--- config.mk ---
export PLATFORM = ihp-sg13g2
export DESIGN_NAME = reg_bus_master
export DESIGN_NICKNAME = d
export VERILOG_FILES = /design/src/rtl/reg_bus_pkg.sv /design/src/rtl/reg_bus_rd_pipe.sv /design/src/rtl/reg_bus_master.sv
export SDC_FILE = /design/constraint.sdc
export NUM_CORES = 1
export LEC_CHECK = 0
export ABC_CLOCK_PERIOD_IN_PS = 1000
export BUFFER_PORTS_ARGS = -buffer_cell sg13g2_buf_4
export CORE_MARGIN = 25
export CORE_UTILIZATION = 31
export CTS_BUF_LIST = sg13g2_buf_2 sg13g2_buf_4 sg13g2_buf_8
export CTS_CLUSTER_SIZE = 4
export DETAILED_ROUTE_END_ITERATION = 16
export MAX_ROUTING_LAYER = Metal4
export PLACE_DENSITY = 0.62
export SLEW_MARGIN = 15
export SYNTH_ARGS = -nofsm -noshare
export SYNTH_HDL_FRONTEND = slang
export SYNTH_HIERARCHICAL = 1
export SYNTH_SLANG_ARGS = --single-unit
--- constraint.sdc ---
create_clock -name usb_clk -period 1 [get_ports usb_clk]
set_input_delay 0.25 -clock usb_clk [delete_from_list [all_inputs] [get_ports usb_clk]]
set_output_delay 0.25 -clock usb_clk [all_outputs]
set_load 0.05 [all_outputs]
--- src/rtl/reg_bus_pkg.sv ---
// Shared FSM encoding and register map for the register bus master and its responders.
package reg_bus_pkg;

  typedef enum logic [2:0] {
    IDLE   = 3'd0,
    SETUP  = 3'd1,
    WRITE  = 3'd2,
    READ   = 3'd3,
    RWAIT  = 3'd4,
    VERIFY = 3'd5,
    DONE   = 3'd6
  } state_e;

  localparam logic [7:0] REG_TRACE   = 8'h00;
  localparam logic [7:0] REG_VERSION = 8'h01;
  localparam logic [7:0] REG_SCRATCH = 8'h42;
  localparam int         TRACE_LEN   = 8;

endpackage

--- src/rtl/reg_bus_rd_pipe.sv ---
// Read-latency delay line: delays the reg_read strobe by pREAD_LATENCY cycles so the
// master knows exactly when read_data from the responder is valid.
module reg_bus_rd_pipe #(
  parameter int pREAD_LATENCY = 1
) (
  input  logic clk_i,
  input  logic reset_i,
  input  logic strobe_i,
  output logic valid_o
);

  logic [pREAD_LATENCY-1:0] pipe_q;

  always_ff @(posedge clk_i) begin
    if (reset_i) begin
      pipe_q <= '0;
    end else begin
      pipe_q[0] <= strobe_i;
      for (int i = 1; i < pREAD_LATENCY; i++) begin
        pipe_q[i] <= pipe_q[i-1];
      end
    end
  end

  assign valid_o = pipe_q[pREAD_LATENCY-1];

endmodule

--- src/rtl/reg_bus_master.sv ---
// Command-driven register bus master: turns read/write burst commands into reg_* strobes.
// Optional write read-back check is compiled in with REG_MASTER_WRVERIFY_EN.
module reg_bus_master
  import reg_bus_pkg::*;
#(
  parameter int pBYTECNT_SIZE = 7,
  parameter int pREAD_LATENCY = 1
) (
  input  logic                     usb_clk,
  input  logic                     reset_i,
  input  logic                     cmd_valid,
  output logic                     cmd_ready,
  input  logic                     cmd_write,
  input  logic                     cmd_verify,
  input  logic [7:0]               cmd_addr,
  input  logic [pBYTECNT_SIZE-1:0] cmd_len,
  input  logic                     wr_valid,
  output logic                     wr_ready,
  input  logic [7:0]               wr_data,
  output logic                     rd_valid,
  input  logic                     rd_ready,
  output logic [7:0]               rd_data,
  output logic                     done,
  output logic                     verify_err,
  output logic [7:0]               reg_address,
  output logic [pBYTECNT_SIZE-1:0] reg_bytecnt,
  output logic                     reg_addrvalid,
  output logic                     reg_read,
  output logic                     reg_write,
  output logic [7:0]               write_data,
  input  logic [7:0]               read_data
);

  state_e                   state_q;
  logic                     cmdReady_q;
  logic                     wrReady_q;
  logic                     rdValid_q;
  logic [7:0]               rdData_q;
  logic                     done_q;
  logic                     addrValid_q;
  logic [7:0]               address_q;
  logic [pBYTECNT_SIZE-1:0] bytecnt_q;
  logic [pBYTECNT_SIZE-1:0] lastIdx_q;
  logic                     read_q;
  logic                     write_q;
  logic                     verify_q;
  logic                     pipeValid;
  logic                     verifyReq;
  logic                     lastByte;

  reg_bus_rd_pipe #(
    .pREAD_LATENCY(pREAD_LATENCY)
  ) u_rd_pipe (
    .clk_i   (usb_clk),
    .reset_i (reset_i),
    .strobe_i(read_q),
    .valid_o (pipeValid)
  );

  assign lastByte = (bytecnt_q == lastIdx_q);

`ifdef REG_MASTER_WRVERIFY_EN
  logic [7:0] wrCopy_q [0:(1<<pBYTECNT_SIZE)-1];
  logic       verifyErr_q;

  assign verifyReq = cmd_verify;

  always_ff @(posedge usb_clk) begin
    if (reg_write) begin
      wrCopy_q[bytecnt_q] <= wr_data;
    end
  end

  // Sticky across commands; only reset or the next accepted verify command clears it.
  always_ff @(posedge usb_clk) begin
    if (reset_i) begin
      verifyErr_q <= 1'b0;
    end else if (cmd_valid && cmdReady_q && cmd_verify) begin
      verifyErr_q <= 1'b0;
    end else if (state_q == RWAIT && write_q && pipeValid &&
                 read_data != wrCopy_q[bytecnt_q]) begin
      verifyErr_q <= 1'b1;
    end
  end

  assign verify_err = verifyErr_q;
`else
  logic unusedVerify;

  assign verifyReq    = 1'b0;
  assign unusedVerify = cmd_verify;
  assign verify_err   = 1'b0;
`endif

  // A read in RWAIT belongs to a verify pass when the command was a write.
  always_ff @(posedge usb_clk) begin
    if (reset_i) begin
      state_q     <= IDLE;
      cmdReady_q  <= 1'b1;
      wrReady_q   <= 1'b0;
      rdValid_q   <= 1'b0;
      rdData_q    <= '0;
      done_q      <= 1'b0;
      addrValid_q <= 1'b0;
      address_q   <= '0;
      bytecnt_q   <= '0;
      lastIdx_q   <= '0;
      read_q      <= 1'b0;
      write_q     <= 1'b0;
      verify_q    <= 1'b0;
    end else begin
      done_q <= 1'b0;
      unique case (state_q)
        IDLE: begin
          if (cmd_valid && cmdReady_q) begin
            cmdReady_q <= 1'b0;
            write_q    <= cmd_write;
            verify_q   <= verifyReq & cmd_write;
            lastIdx_q  <= cmd_len - 1'b1;
            address_q  <= cmd_addr;
            bytecnt_q  <= '0;
            if (cmd_len == '0) begin
              state_q <= DONE;
              done_q  <= 1'b1;
            end else begin
              state_q     <= SETUP;
              addrValid_q <= 1'b1;
            end
          end
        end
        SETUP: begin
          if (write_q) begin
            state_q   <= WRITE;
            wrReady_q <= 1'b1;
          end else begin
            state_q <= READ;
            read_q  <= 1'b1;
          end
        end
        WRITE: begin
          if (reg_write) begin
            if (lastByte) begin
              wrReady_q <= 1'b0;
              if (verify_q) begin
                state_q   <= VERIFY;
                bytecnt_q <= '0;
                read_q    <= 1'b1;
              end else begin
                state_q     <= DONE;
                done_q      <= 1'b1;
                addrValid_q <= 1'b0;
              end
            end else begin
              bytecnt_q <= bytecnt_q + 1'b1;
            end
          end
        end
        READ: begin
          if (read_q) begin
            read_q  <= 1'b0;
            state_q <= RWAIT;
          end else if (rd_ready) begin
            rdValid_q <= 1'b0;
            if (lastByte) begin
              state_q     <= DONE;
              done_q      <= 1'b1;
              addrValid_q <= 1'b0;
            end else begin
              bytecnt_q <= bytecnt_q + 1'b1;
              read_q    <= 1'b1;
            end
          end
        end
        VERIFY: begin
          read_q  <= 1'b0;
          state_q <= RWAIT;
        end
        RWAIT: begin
          if (pipeValid) begin
            if (write_q) begin
              if (lastByte) begin
                state_q     <= DONE;
                done_q      <= 1'b1;
                addrValid_q <= 1'b0;
              end else begin
                state_q   <= VERIFY;
                bytecnt_q <= bytecnt_q + 1'b1;
                read_q    <= 1'b1;
              end
            end else begin
              rdData_q  <= read_data;
              rdValid_q <= 1'b1;
              state_q   <= READ;
            end
          end
        end
        DONE: begin
          addrValid_q <= 1'b0;
          cmdReady_q  <= 1'b1;
          state_q     <= IDLE;
        end
        default: state_q <= IDLE;
      endcase
    end
  end

  assign cmd_ready     = cmdReady_q;
  assign wr_ready      = wrReady_q;
  assign rd_valid      = rdValid_q;
  assign rd_data       = rdData_q;
  assign done          = done_q;
  assign reg_address   = address_q;
  assign reg_bytecnt   = bytecnt_q;
  assign reg_addrvalid = addrValid_q;
  assign reg_read      = read_q;
  assign reg_write     = wrReady_q & wr_valid;
  assign write_data    = wr_data;

endmodule
Word level (Yosys, flattened, before mapping)
Index checks and enable logic that the tools add are counted.
{ "op_classes": {"n_reduce_logical": 18, "mux": 55, "order_cmp": 0, "bitwise_logic": 3, "n_eq_ne": 22, "shift": 0, "multipliers": 0, "div_mod_pow": 0, "add_sub_neg": 2} }
{ "ops": {"columns": ["op", "n"], "rows": [
  ["$mux W7", 8],
  ["$mux W1", 30],
  ["$pmux W7 S4", 1],
  ["$mux W3", 8],
  ["$ne A2 B2 Y1 const B", 12],
  ["$pmux W3 S6", 1],
  ["$reduce_and A8 Y1", 2],
  ["$reduce_bool A5 Y1", 2],
  ["$eq A3 B3 Y1 const B", 3],
  ["$reduce_and A9 Y1", 1],
  ["$pmux W1 S4", 2],
  ["$add A7 B1 Y7 const B", 1],
  ["$eq A7 B7 Y1", 1],
  ["$logic_not A7 Y1", 1],
  ["$sub A7 B1 Y7 const B", 1],
  ["$eq A3 B2 Y1 const B", 2],
  ["$ne A3 B3 Y1 const B", 2],
  ["$pmux W1 S2", 3],
  ["$reduce_and A6 Y1", 1],
  ["$reduce_bool A2 Y1", 3],
  ["$pmux W1 S5", 1],
  ["$reduce_and A5 Y1", 1],
  ["$reduce_and A2 Y1", 2],
  ["$reduce_and A4 Y1", 1],
  ["other kinds (9)", 10]
]} }
{ "word_totals": {"elab_cells": 113, "ramBits": 0, "mem_count": 0, "latchBits": 0, "register_bits": 41, "input_bits": 38, "romBits": 0} }

Depth between registers and ports, before layout
Gate-level depths: netlist of the first run.
{ "logic_depth": {"depth_word": 5, "depth_mapped": 7} }

Hierarchy
The synthesis of the first run kept the hierarchy.
{ "modules_own_cells": {"columns": ["module", "cells_each", "area_each_um2", "instances"], "rows": [
  ["reg_bus_master", 298, 4299.9, 1],
  ["reg_bus_rd_pipe", 3, 68.9, 1]
]} }

Worst setup path before layout of the first run
OpenSTA, ideal clock, no wires.
{ "synth_path": {"path_kind": "register -> register", "start": "register bytecnt_q[0], in the netlist reg_bytecnt[0]", "end": "register addrValid_q, in the netlist reg_addrvalid", "t_required_ps": 862, "arrival_time_ps": 1162, "path_slack_ps": -300, "setup_ps": 138, "path_stages_with_launch": 6, "cell_sequence": "dfrbpq_1 -> xnor2_1 -> nand4_1 -> o21ai_1 -> nand3_1 -> a221oi_1"} }
{ "synth_between": {"elab_chain_len": 5} }
{ "synth_rtl": {"columns": ["item", "line", "source"], "rows": [
  ["start, declared", "reg_bus_master.sv:42", "logic [pBYTECNT_SIZE-1:0] bytecnt_q;"],
  ["start signal, assigned", "reg_bus_master.sv:154", "bytecnt_q <= bytecnt_q + 1'b1;"],
  ["start signal, assigned", "reg_bus_master.sv:169", "bytecnt_q <= bytecnt_q + 1'b1;"],
  ["start signal, assigned", "reg_bus_master.sv:187", "bytecnt_q <= bytecnt_q + 1'b1;"],
  ["$eq A7 B7 Y1 *", "reg_bus_master.sv:60", "assign lastByte = (bytecnt_q == lastIdx_q);"],
  ["$mux W1", null, null],
  ["$mux W1 (on tied branches) (2 in a row)", null, null],
  ["$pmux W1 S5", null, null],
  ["end signal, assigned", "reg_bus_master.sv:104", "addrValid_q <= 1'b0;"],
  ["end signal, assigned", "reg_bus_master.sv:127", "addrValid_q <= 1'b1;"],
  ["end signal, assigned", "reg_bus_master.sv:151", "addrValid_q <= 1'b0;"],
  ["end, declared", "reg_bus_master.sv:40", "logic addrValid_q;"]
]} }
Every way passes the cells marked *; elsewhere a longest branch is shown, timed or not. The select of a mux whose other input is x is not followed.
A chain may end at the register's enable or synchronous reset.

Final worst setup path of the first run
{ "layout_path": {"start": "register lastIdx_q[5]", "end": "register state_q[2]"} }
{ "layout_between": {"elab_chain_len": 3} }
{ "layout_rtl": {"columns": ["item", "line", "source"], "rows": [
  ["start, declared", "reg_bus_master.sv:43", "logic [pBYTECNT_SIZE-1:0] lastIdx_q;"],
  ["start signal, assigned", "reg_bus_master.sv:119", "lastIdx_q <= cmd_len - 1'b1;"],
  ["$eq A7 B7 Y1 *", "reg_bus_master.sv:60", null],
  ["$ne A3 B3 Y1 (no line) / $ne A2 B2 Y1 (equally long branches)", null, null],
  ["$reduce_and A6 Y1 (no line) *", null, null],
  ["end signal, assigned", "reg_bus_master.sv:98", "state_q <= IDLE;"],
  ["end signal, assigned", "reg_bus_master.sv:123", "state_q <= DONE;"],
  ["end signal, assigned", "reg_bus_master.sv:126", "state_q <= SETUP;"],
  ["end, declared", "reg_bus_master.sv:34", "state_e state_q;"]
]} }
Every way passes the cells marked *; elsewhere a longest branch is shown, timed or not.

==> flow_summary.ini, run 1 <==
[timing]
finalHoldViolations = 0
slew_viol_final = 0
finalCritPeriodShare_pct = 117
setup_viol = 24
finalClockSkew_ns = 0.0133
setup_ws_ns = -0.166
fmax_mhz = 858
drv_fanout = 0
worst_pin_slew_ns = 0.227
relSlewSlack_pct = 91.0
period_needed_ns = 1.17
rsz0062_at_grt = true

[place]
post-place-cells = 480
portBuffers = 58
dp_hpwl_um = 9120
placed_cell_area_um2 = 6210
place_congestion = 0.632

[global_routing]
antenna_found_initial = 0
grt_pass1_wl_um = 18700
grtUsagemetal2_pct = 13.6
overflow = 0
grt_most_used_layer = Metal2
use_metal4_pct = 0.0790
grt_max_degree = 9
track_usage_pct = 7.97
metal3_usage_pct = 9.74
grt_pass1_vias = 2944

[clocking]
cts_tree = done
cts_buffers = 9
h-tree-depth = 3
clk_pin_slew_ns = 0.06
cts.sinks = 41
worstSkewPairLatency_ns = 0.25
cts_root_buffer = buf_4
clock_path_buffers = 2
hold_buffers = 0

[cells_and_area]
final_cells = 523
layout_common_cells = buf_1 (96), buf_4 (65), tiehi (41)
fillers = 826
design_area_um2 = 7080
nets = 556
multi_input_area_um2 = 2330
final_common_cell = buf_1
drive_gt1_share_pct = 34.6
area_growth_syn_to_layout_pct = 62.0
n_antenna_cell = 0
seq_area_um2 = 2030

[die]
start_util_pct = 31.6
die_y_um = 169
ioPinCount = 77
dieWidth_um = 169
num_rows = 31
die-area_um2 = 28500
core_um2 = 13800
tap_cells = 0

[detailed_routing]
vias_per_cell = 5.36
drtIter0Drc = 191
wl_per_cell_um = 22.6
metal2Wirelength_um = 6070
dr.pass1.iters = 4
ant_nets = 0
drcViolationCount = 0
drt-total-wl_um = 11800
via_count = 2802
metal4_length_um = 360
route.metal3.wl_um = 5410

[worst_hold_path]
min_path_type = in -> reg
worstHoldPathCells = 3
holdCritStartpoint = cmd_addr[1]
holdPathEnd = reg_address[1]

[logic_synthesis]
syn_area_per_cell_um2 = 14.5
synth-xor-area-share_pct = 2.99
synth_seq_cells = 41
yosysTopAreaCell = dfrbpq_1
yosysSeqAreaShare_pct = 46.0
synth_area_um2 = 4370
synthDominantCellAreaShare_pct = 46.0
synth_area_leaders = dfrbpq_1 (46%), nand2_1 (8.0%), a21oi_1 (7.9%)
synth_comb_area_leader = simple AND/OR/NAND/NOR gates
yosysWarnings = 4
ys.flop_type = dfrbpq_1
synthSimpleGateAreaFrac_pct = 25.5
synth_cell_types = 32
synthMuxAreaShare_pct = 0
synth_compound_area_share_pct = 19.0
synthCells = 301

[outcome]
status = complete, but fails checks
violations = negative setup slack

[setup_path]
r2r_start = lastIdx_q[5]
ff2ff_setup_slack_ns = -0.17
crit_path_max_fanout = 2
end_kind = register
slowest_stage = dfrbpq_1
crit_top_cell = nand4_1
path_cells = xnor2_1 -> buf_1 -> nand4_1 -> o21ai_1 -> nand4_1 -> a21oi_1
crit_type = reg -> reg
slowest_delay_ns = 0.22
worstRegToRegCells = 6
worstPathArrival_ns = 1.27
cp_top_family = simple AND/OR/NAND/NOR gates
cp_num_buf_inv = 1
cp-start-kind = register
cp.required_ns = 1.10
r2r-end = state_q[2]

[power_and_ir_drop]
ir_worst_vdd_uv = 18200
total_power_mw = 7.20
p_leak_nw = 467
p_per_area_nw_per_um2 = 1020

[flow_run]
maxCapViolations = 0
[metal layers]
metal | up-vias | share of wire, %
Metal3 | 68 | 46
Metal1 | 1471 | -
Metal4 | 0 | 3.0
Metal5 | - | 0
Metal2 | 1263 | 51
[cell type report]
type | count | share of cell area, %
Sequential cell | 41 | 28.7
Timing Repair Buffer | 190 | 30.3
Tie cell | 42 | 4.31
Multi-Input combinational cell | 218 | 33.0
Inverter | 16 | 1.33
Clock inverter | 7 | 0.538
Clock buffer | 9 | 1.85
[power breakdown]
group          internal (mW)  switching [mW]
clock                  0.352           0.435
sequential              2.62           0.140
combinational           1.78            1.88
total                   4.74            2.46
[Yosys cell counts, types with 2 or more instances]
library cell / count
a21o_1: 3
a21oi_1: 38
a221oi_1: 11
a22oi_1: 5
and2_1: 7
and3_1: 4
buf_1: 20
buf_2: 2
dfrbpq_1: 41
inv_1: 16
nand2_1: 48
nand2b_1: 7
nand3_1: 12
nand4_1: 8
nor2_1: 17
nor2b_2: 2
nor3_1: 7
nor4_1: 5
o21ai_1: 24
or2_1: 3
tiehi: 2
xnor2_1: 9
[through the flow]
| step | setup TNS [ns] | worst slack [ns] | hold WS (ns) | util, % |
|---|---|---|---|---|
| 6_report | -2.16 | -0.166 | 0.173 | 51.2 |
| 5_1_grt | -4.24 | -0.264 | 0.139 | 51.2 |
| 4_1_cts | -1.71 | -0.161 | 0.163 | 49.0 |
| 3_3_place_gp | -4.05 | -0.178 | 0.289 | 44.9 |
| 3_5_place_dp | -4.50 | -0.193 | 0.295 | 44.9 |
| 2_1_floorplan | -0.812 | -0.151 | 0.281 | - |
[cell families after synthesis]
family                 Yosys count
XOR/XNOR                         9
flip-flops                      41
AO/OA/AOI/OAI                   82
buffers and inverters           39
AND/OR/NAND/NOR                127
other                            3
[worst min-delay path: stages]
cell and delay [ns]:
buf_4 0.06, nand2_2 0.03, a21oi_2 0.04
[flip-flops by register name, indices dropped and copies added, names as in the netlist, 3 cells and up]
name and count:
reg_bytecnt 7, state_q 3, reg_address 8, lastIdx_q 7, rd_data 8
[worst max path at each step]
stage	startpoint	to	cells past startpoint
after CTS	reg_bytecnt[4]	state_q[2]	7
after detailed placement	rd_ready	reg_bytecnt[1]	7
after global routing	reg_bytecnt[4]	reg_addrvalid	7
after global placement	cmd_len[0]	state_q[2]	7
final	lastIdx_q[5]	state_q[2]	6
after floorplan	reg_bytecnt[0]	reg_addrvalid	5
[timing repair]
action,4_1_cts,5_1_grt
gates resized for setup,44,46
cloned,0,0
pin swaps,41,28
setup buffers,24,10
setup endpoints to repair,41,42
(Power assumes the default switching activity.)
==> run 2, diff against run 1 <==
--- a/config.mk
+++ b/config.mk
@@ -5,15 +5,14 @@
 export SDC_FILE = /design/constraint.sdc
 export NUM_CORES = 1
 export LEC_CHECK = 0
-export ABC_CLOCK_PERIOD_IN_PS = 1000
-export BUFFER_PORTS_ARGS = -buffer_cell sg13g2_buf_4
 export CORE_MARGIN = 25
-export CORE_UTILIZATION = 31
+export CORE_UTILIZATION = 40
 export CTS_BUF_LIST = sg13g2_buf_2 sg13g2_buf_4 sg13g2_buf_8
 export CTS_CLUSTER_SIZE = 4
 export DETAILED_ROUTE_END_ITERATION = 16
+export DONT_BUFFER_PORTS = 1
 export MAX_ROUTING_LAYER = Metal4
-export PLACE_DENSITY = 0.62
+export PLACE_DENSITY = 0.66
 export SLEW_MARGIN = 15
 export SYNTH_ARGS = -nofsm -noshare
 export SYNTH_HDL_FRONTEND = slang
==> run 2 against run 1 <==
  * The flow still finishes with violations (negative setup slack)
  * Worst hold slack worse by 0.11 ns
  * Total power grew 0.88%
  * Clock power is 2% lower
  * Critical path depth grew 2
  * Critical endpoint is now state_q[1]
  * Highest routed layer unchanged
==> flow_summary.ini, run 2 (same netlist as run 1, synthesis figures left out) <==
[global_routing]
grt_pass1_wl_um = 17200
track_usage_pct = 8.97
grt_pass1_vias = 2502
grt_max_degree = 33
overflow = 0
antenna_found_initial = 0

[detailed_routing]
wl_per_cell_um = 26.7
drtIter0Drc = 227
via_count = 2575
dr.pass1.iters = 4
drt-total-wl_um = 11800
ant_nets = 0
drcViolationCount = 0
vias_per_cell = 5.81

[die]
start_util_pct = 41.3
tap_cells = 0
ioPinCount = 77
core_um2 = 10600
die_y_um = 155
die-area_um2 = 23900
dieWidth_um = 155
num_rows = 27

[timing]
setup_viol = 32
period_needed_ns = 1.12
fmax_mhz = 889
worst_pin_slew_ns = 0.272
finalCritPeriodShare_pct = 112
relSlewSlack_pct = 89.1
slew_viol_final = 0
finalHoldViolations = 0
rsz0062_at_grt = true
drv_fanout = 0
setup_ws_ns = -0.125
finalClockSkew_ns = 0.0110
fin_tns_setup_ns = -1.65

[power_and_ir_drop]
p_per_area_nw_per_um2 = 1170
total_power_mw = 7.27
p_leak_nw = 310
ir_worst_vdd_uv = 17300

[cells_and_area]
design_area_um2 = 6200
seq_area_um2 = 2030
layout_common_cells = buf_1 (66), tiehi (41), dfrbpq_1 (27)
area_growth_syn_to_layout_pct = 41.9
final_common_cell = buf_1
n_antenna_cell = 0
multi_input_area_um2 = 2340
drive_gt1_share_pct = 30.5
fin_util_pct = 58.6
fillers = 591
final_cells = 443
nets = 476

[setup_path]
cp-start-kind = register
crit_path_max_fanout = 6
end_kind = register
r2r_start = reg_bytecnt[2]
worstPathArrival_ns = 1.24
crit_type = reg -> reg
crit_start = reg_bytecnt[2]
cp.required_ns = 1.11

[clocking]
h-tree-depth = 3
cts_buffers = 9
cts_tree = done
cts.sinks = 41
clk_pin_slew_ns = 0.05
worstSkewPairLatency_ns = 0.23
cts_root_buffer = buf_4
clock_path_buffers = 2
hold_buffers = 0

[place]
dp_hpwl_um = 8670
post-place-cells = 409
placed_cell_area_um2 = 5280
portBuffers = 0
place_congestion = 0.668

[worst_hold_path]
min_path_type = in -> reg
holdCritStartpoint = reset_i

[outcome]
violations = negative setup slack
status = complete, but fails checks

[flow_run]
maxCapViolations = 0
## run 2: cell count changes in the layout (fill, tap and decap cells not counted), sizes merged
cell / before / now
buf: 199 / 119
## run 2: metal layers
metal / global-route usage, % / up-vias / wire (µm)
Metal4: 0.0766 / 0 / 681
Metal2: 16.0 / 1152 / 5950
Metal1: - / 1314 / -
Metal3: 10.4 / 109 / 5180
Metal5: - / - / 0
## run 2: final timing paths
path / to / slack, ns / cells past startpoint
max: state_q[1] / -0.12 / 8
min: write_q / 0.07 / 1
max reg2reg: state_q[1] / -0.12 / 8
min reg2reg: reg_addrvalid / 0.31 / 2
## run 2: worst max-delay path, stage by stage, from the launching register on
cell      delay, ns
dfrbpq_2       0.21
xnor2_1        0.13
buf_2          0.12
and3_1         0.15
nand2_2        0.08
buf_8          0.10
buf_1          0.07
a21oi_1        0.08
or2_1          0.08
## run 2: timing repair
item,in CTS,in global routing
pin swaps,38,30
setup buffers,8,12
setup endpoints to repair,41,41
gates resized for setup,56,48
## run 2: power breakdown
part           switching, mW  internal, mW
clock network          0.419         0.352
registers              0.238          2.62
logic                   1.84          1.80
total                   2.50          4.77
## run 2: per-stage QoR
stage / hold slack (ns) / setup slack [ns]
2_1_floorplan: 0.281 / -0.151
3_3_place_gp: 0.289 / -0.114
3_5_place_dp: 0.299 / -0.150
4_1_cts: 0.0824 / -0.0760
5_1_grt: 0.0672 / -0.178
6_report: 0.0673 / -0.125
## run 2: layout make-up
| class | instances | area share [%] |
|---|---|---|
| inverters | 16 | 1.78 |
| flip-flops and latches | 41 | 32.8 |
| tie cells | 42 | 4.92 |
| repair buffers | 110 | 20.0 |
| clock buffers | 9 | 2.11 |
| clock inverters | 7 | 0.614 |
| multi-input cells | 218 | 37.8 |
==> run 3, diff against run 2 <==
--- a/config.mk
+++ b/config.mk
@@ -5,7 +5,7 @@
 export SDC_FILE = /design/constraint.sdc
 export NUM_CORES = 1
 export LEC_CHECK = 0
-export CORE_MARGIN = 25
+export CORE_MARGIN = 18
 export CORE_UTILIZATION = 40
 export CTS_BUF_LIST = sg13g2_buf_2 sg13g2_buf_4 sg13g2_buf_8
 export CTS_CLUSTER_SIZE = 4
==> run 3 against run 2 <==
  * The flow still finishes with violations (negative setup slack)
  * Via count is 1.5% lower
  * Die area is 17% lower
  * Combinational power is 11% lower
  * Critical path depth is 1 lower
  * Setup slack worse by 0.063 ns
  * Clock power is 0.9% higher
  * Core utilization is 1.8 points lower
  * Global-route usage is 1.4 points higher
  * Total power is 5.3% lower
  * Maximum frequency is 5.3% lower
  * Clock skew hardly changed
  * Routed wire length is 8.7% lower
  * Highest routed layer unchanged
==> flow_summary.ini, run 3 (same netlist as run 1, synthesis figures left out) <==
[timing]
period_needed_ns = 1.19
fmax_mhz = 842
worst_pin_slew_ns = 0.274
relSlewSlack_pct = 89.1
slew_viol_final = 0
setup_ws_ns = -0.188
finalCritPeriodShare_pct = 119
setup_viol = 37
finalHoldViolations = 0
finalClockSkew_ns = 0.0114
rsz0062_at_grt = true
drv_fanout = 0

[setup_path]
cp_top_family = simple AND/OR/NAND/NOR gates
r2r_start = state_q[1]
crit_type = reg -> reg
slowest_delay_ns = 0.20
slowest_stage = dfrbpq_2
worstPathArrival_ns = 1.29
r2r-end = reg_bytecnt[1]
crit_path_max_fanout = 6
ff2ff_setup_slack_ns = -0.19
worstRegToRegCells = 7
cp_num_cells = 7
end_kind = register
cp_num_buf_inv = 2
cp-start-kind = register
path_cells = nor2b_2 -> a221oi_1 -> buf_2 -> nor3_2 -> buf_8 -> nand3_1 -> a22oi_1
cp.required_ns = 1.10

[flow_run]
maxCapViolations = 0

[cells_and_area]
layout_common_cells = buf_1 (75), tiehi (41), nand2_1 (27)
nets = 479
final_common_cell = buf_1
area_growth_syn_to_layout_pct = 38.3
drive_gt1_share_pct = 26.5
n_antenna_cell = 0

[detailed_routing]
vias_per_cell = 5.69
drt-total-wl_um = 10800
drtIter0Drc = 198
metal4_length_um = 550
route.metal3.wl_um = 4800
metal2Wirelength_um = 5440
ant_nets = 0
dr.pass1.iters = 4
wl_per_cell_um = 24.2
drcViolationCount = 0
via_count = 2536

[place]
portBuffers = 0
pre_cts_slack_ns = -0.139
place_congestion = 0.684
dp_hpwl_um = 7940

[global_routing]
grt_pass1_wl_um = 16400
antenna_found_initial = 0
grt_max_degree = 33
grt_pass1_vias = 2511
overflow = 0
track_usage_pct = 10.4

[clocking]
hold_buffers = 0
cts_tree = done
cts_buffers = 9
h-tree-depth = 3
clock_path_buffers = 2
cts_root_buffer = buf_4
clk_pin_slew_ns = 0.06
worstSkewPairLatency_ns = 0.24
cts.sinks = 41

[die]
dieWidth_um = 141
core_um2 = 10600
die-area_um2 = 19700
start_util_pct = 41.1
tap_cells = 0
num_rows = 27
die_y_um = 141
ioPinCount = 77

[power_and_ir_drop]
p_leak_nw = 319
total_power_mw = 6.88
ir_worst_vdd_uv = 14300
p_per_area_nw_per_um2 = 1140

[worst_hold_path]
min_path_type = in -> reg
holdPathEnd = state_q[2]
worstHoldPathCells = 1
holdCritStartpoint = reset_i

[outcome]
violations = negative setup slack
status = complete, but fails checks
-- run 3: how the worst max path moves through the flow --
stage	start	to	slack (ns)
final	state_q[1]	reg_bytecnt[1]	-0.19
after global routing	state_q[1]	reg_bytecnt[1]	-0.23
after CTS	lastIdx_q[0]	reg_addrvalid	-0.11
after detailed placement	state_q[2]	reg_address[0]	-0.14
after global placement	state_q[1]	reg_bytecnt[1]	-0.13
after floorplan	reg_bytecnt[0]	reg_addrvalid	-0.15
-- run 3: layer usage --
layer   track usage (%)  vias to the layer above  part of all wire (%)
Metal2             18.7                     1123                    50
Metal1                -                     1322                     -
Metal5                -                        -                     0
Metal3             11.8                       91                    44
Metal4            0.285                        0                   5.1
-- run 3: cell type report --
| type | instances | area, µm² |
|---|---|---|
| Clock buffer | 9 | 131 |
| Clock inverter | 7 | 38.1 |
| Sequential cell | 41 | 2040 |
| Inverter | 16 | 96.2 |
| Tie cell | 42 | 305 |
| Timing Repair Buffer | 113 | 1150 |
| Multi-Input combinational cell | 218 | 2280 |
| Fill cell | 610 | 4590 |
-- run 3: repair_timing --
action / in CTS / in global routing
pin swaps: 25 / 24
resized for setup: 34 / 50
setup buffers: 14 / 7
endpoints found under the setup margin: 40 / 42
-- run 3: metrics by stage --
| step | TNS (ns) | area [µm²] | utilization, % | hold WS [ns] | std cells |
|---|---|---|---|---|---|
| after floorplan | -0.812 | 4690 | - | 0.281 | 340 |
| after global placement | -2.74 | 5320 | 50.0 | 0.290 | 411 |
| after detailed placement | -3.08 | 5320 | 50.0 | 0.293 | 411 |
| after CTS | -1.32 | 5750 | 54.1 | 0.0686 | 440 |
| after global routing | -4.31 | 6040 | 56.8 | 0.0446 | 446 |
| final | -2.34 | 6040 | 56.8 | 0.0609 | 446 |
-- run 3: power breakdown --
part | total [mW] | internal [mW] | switching [mW]
registers | 2.85 | 2.62 | 0.230
clock network | 0.779 | 0.352 | 0.427
logic | 3.25 | 1.55 | 1.70
total | 6.88 | 4.53 | 2.35
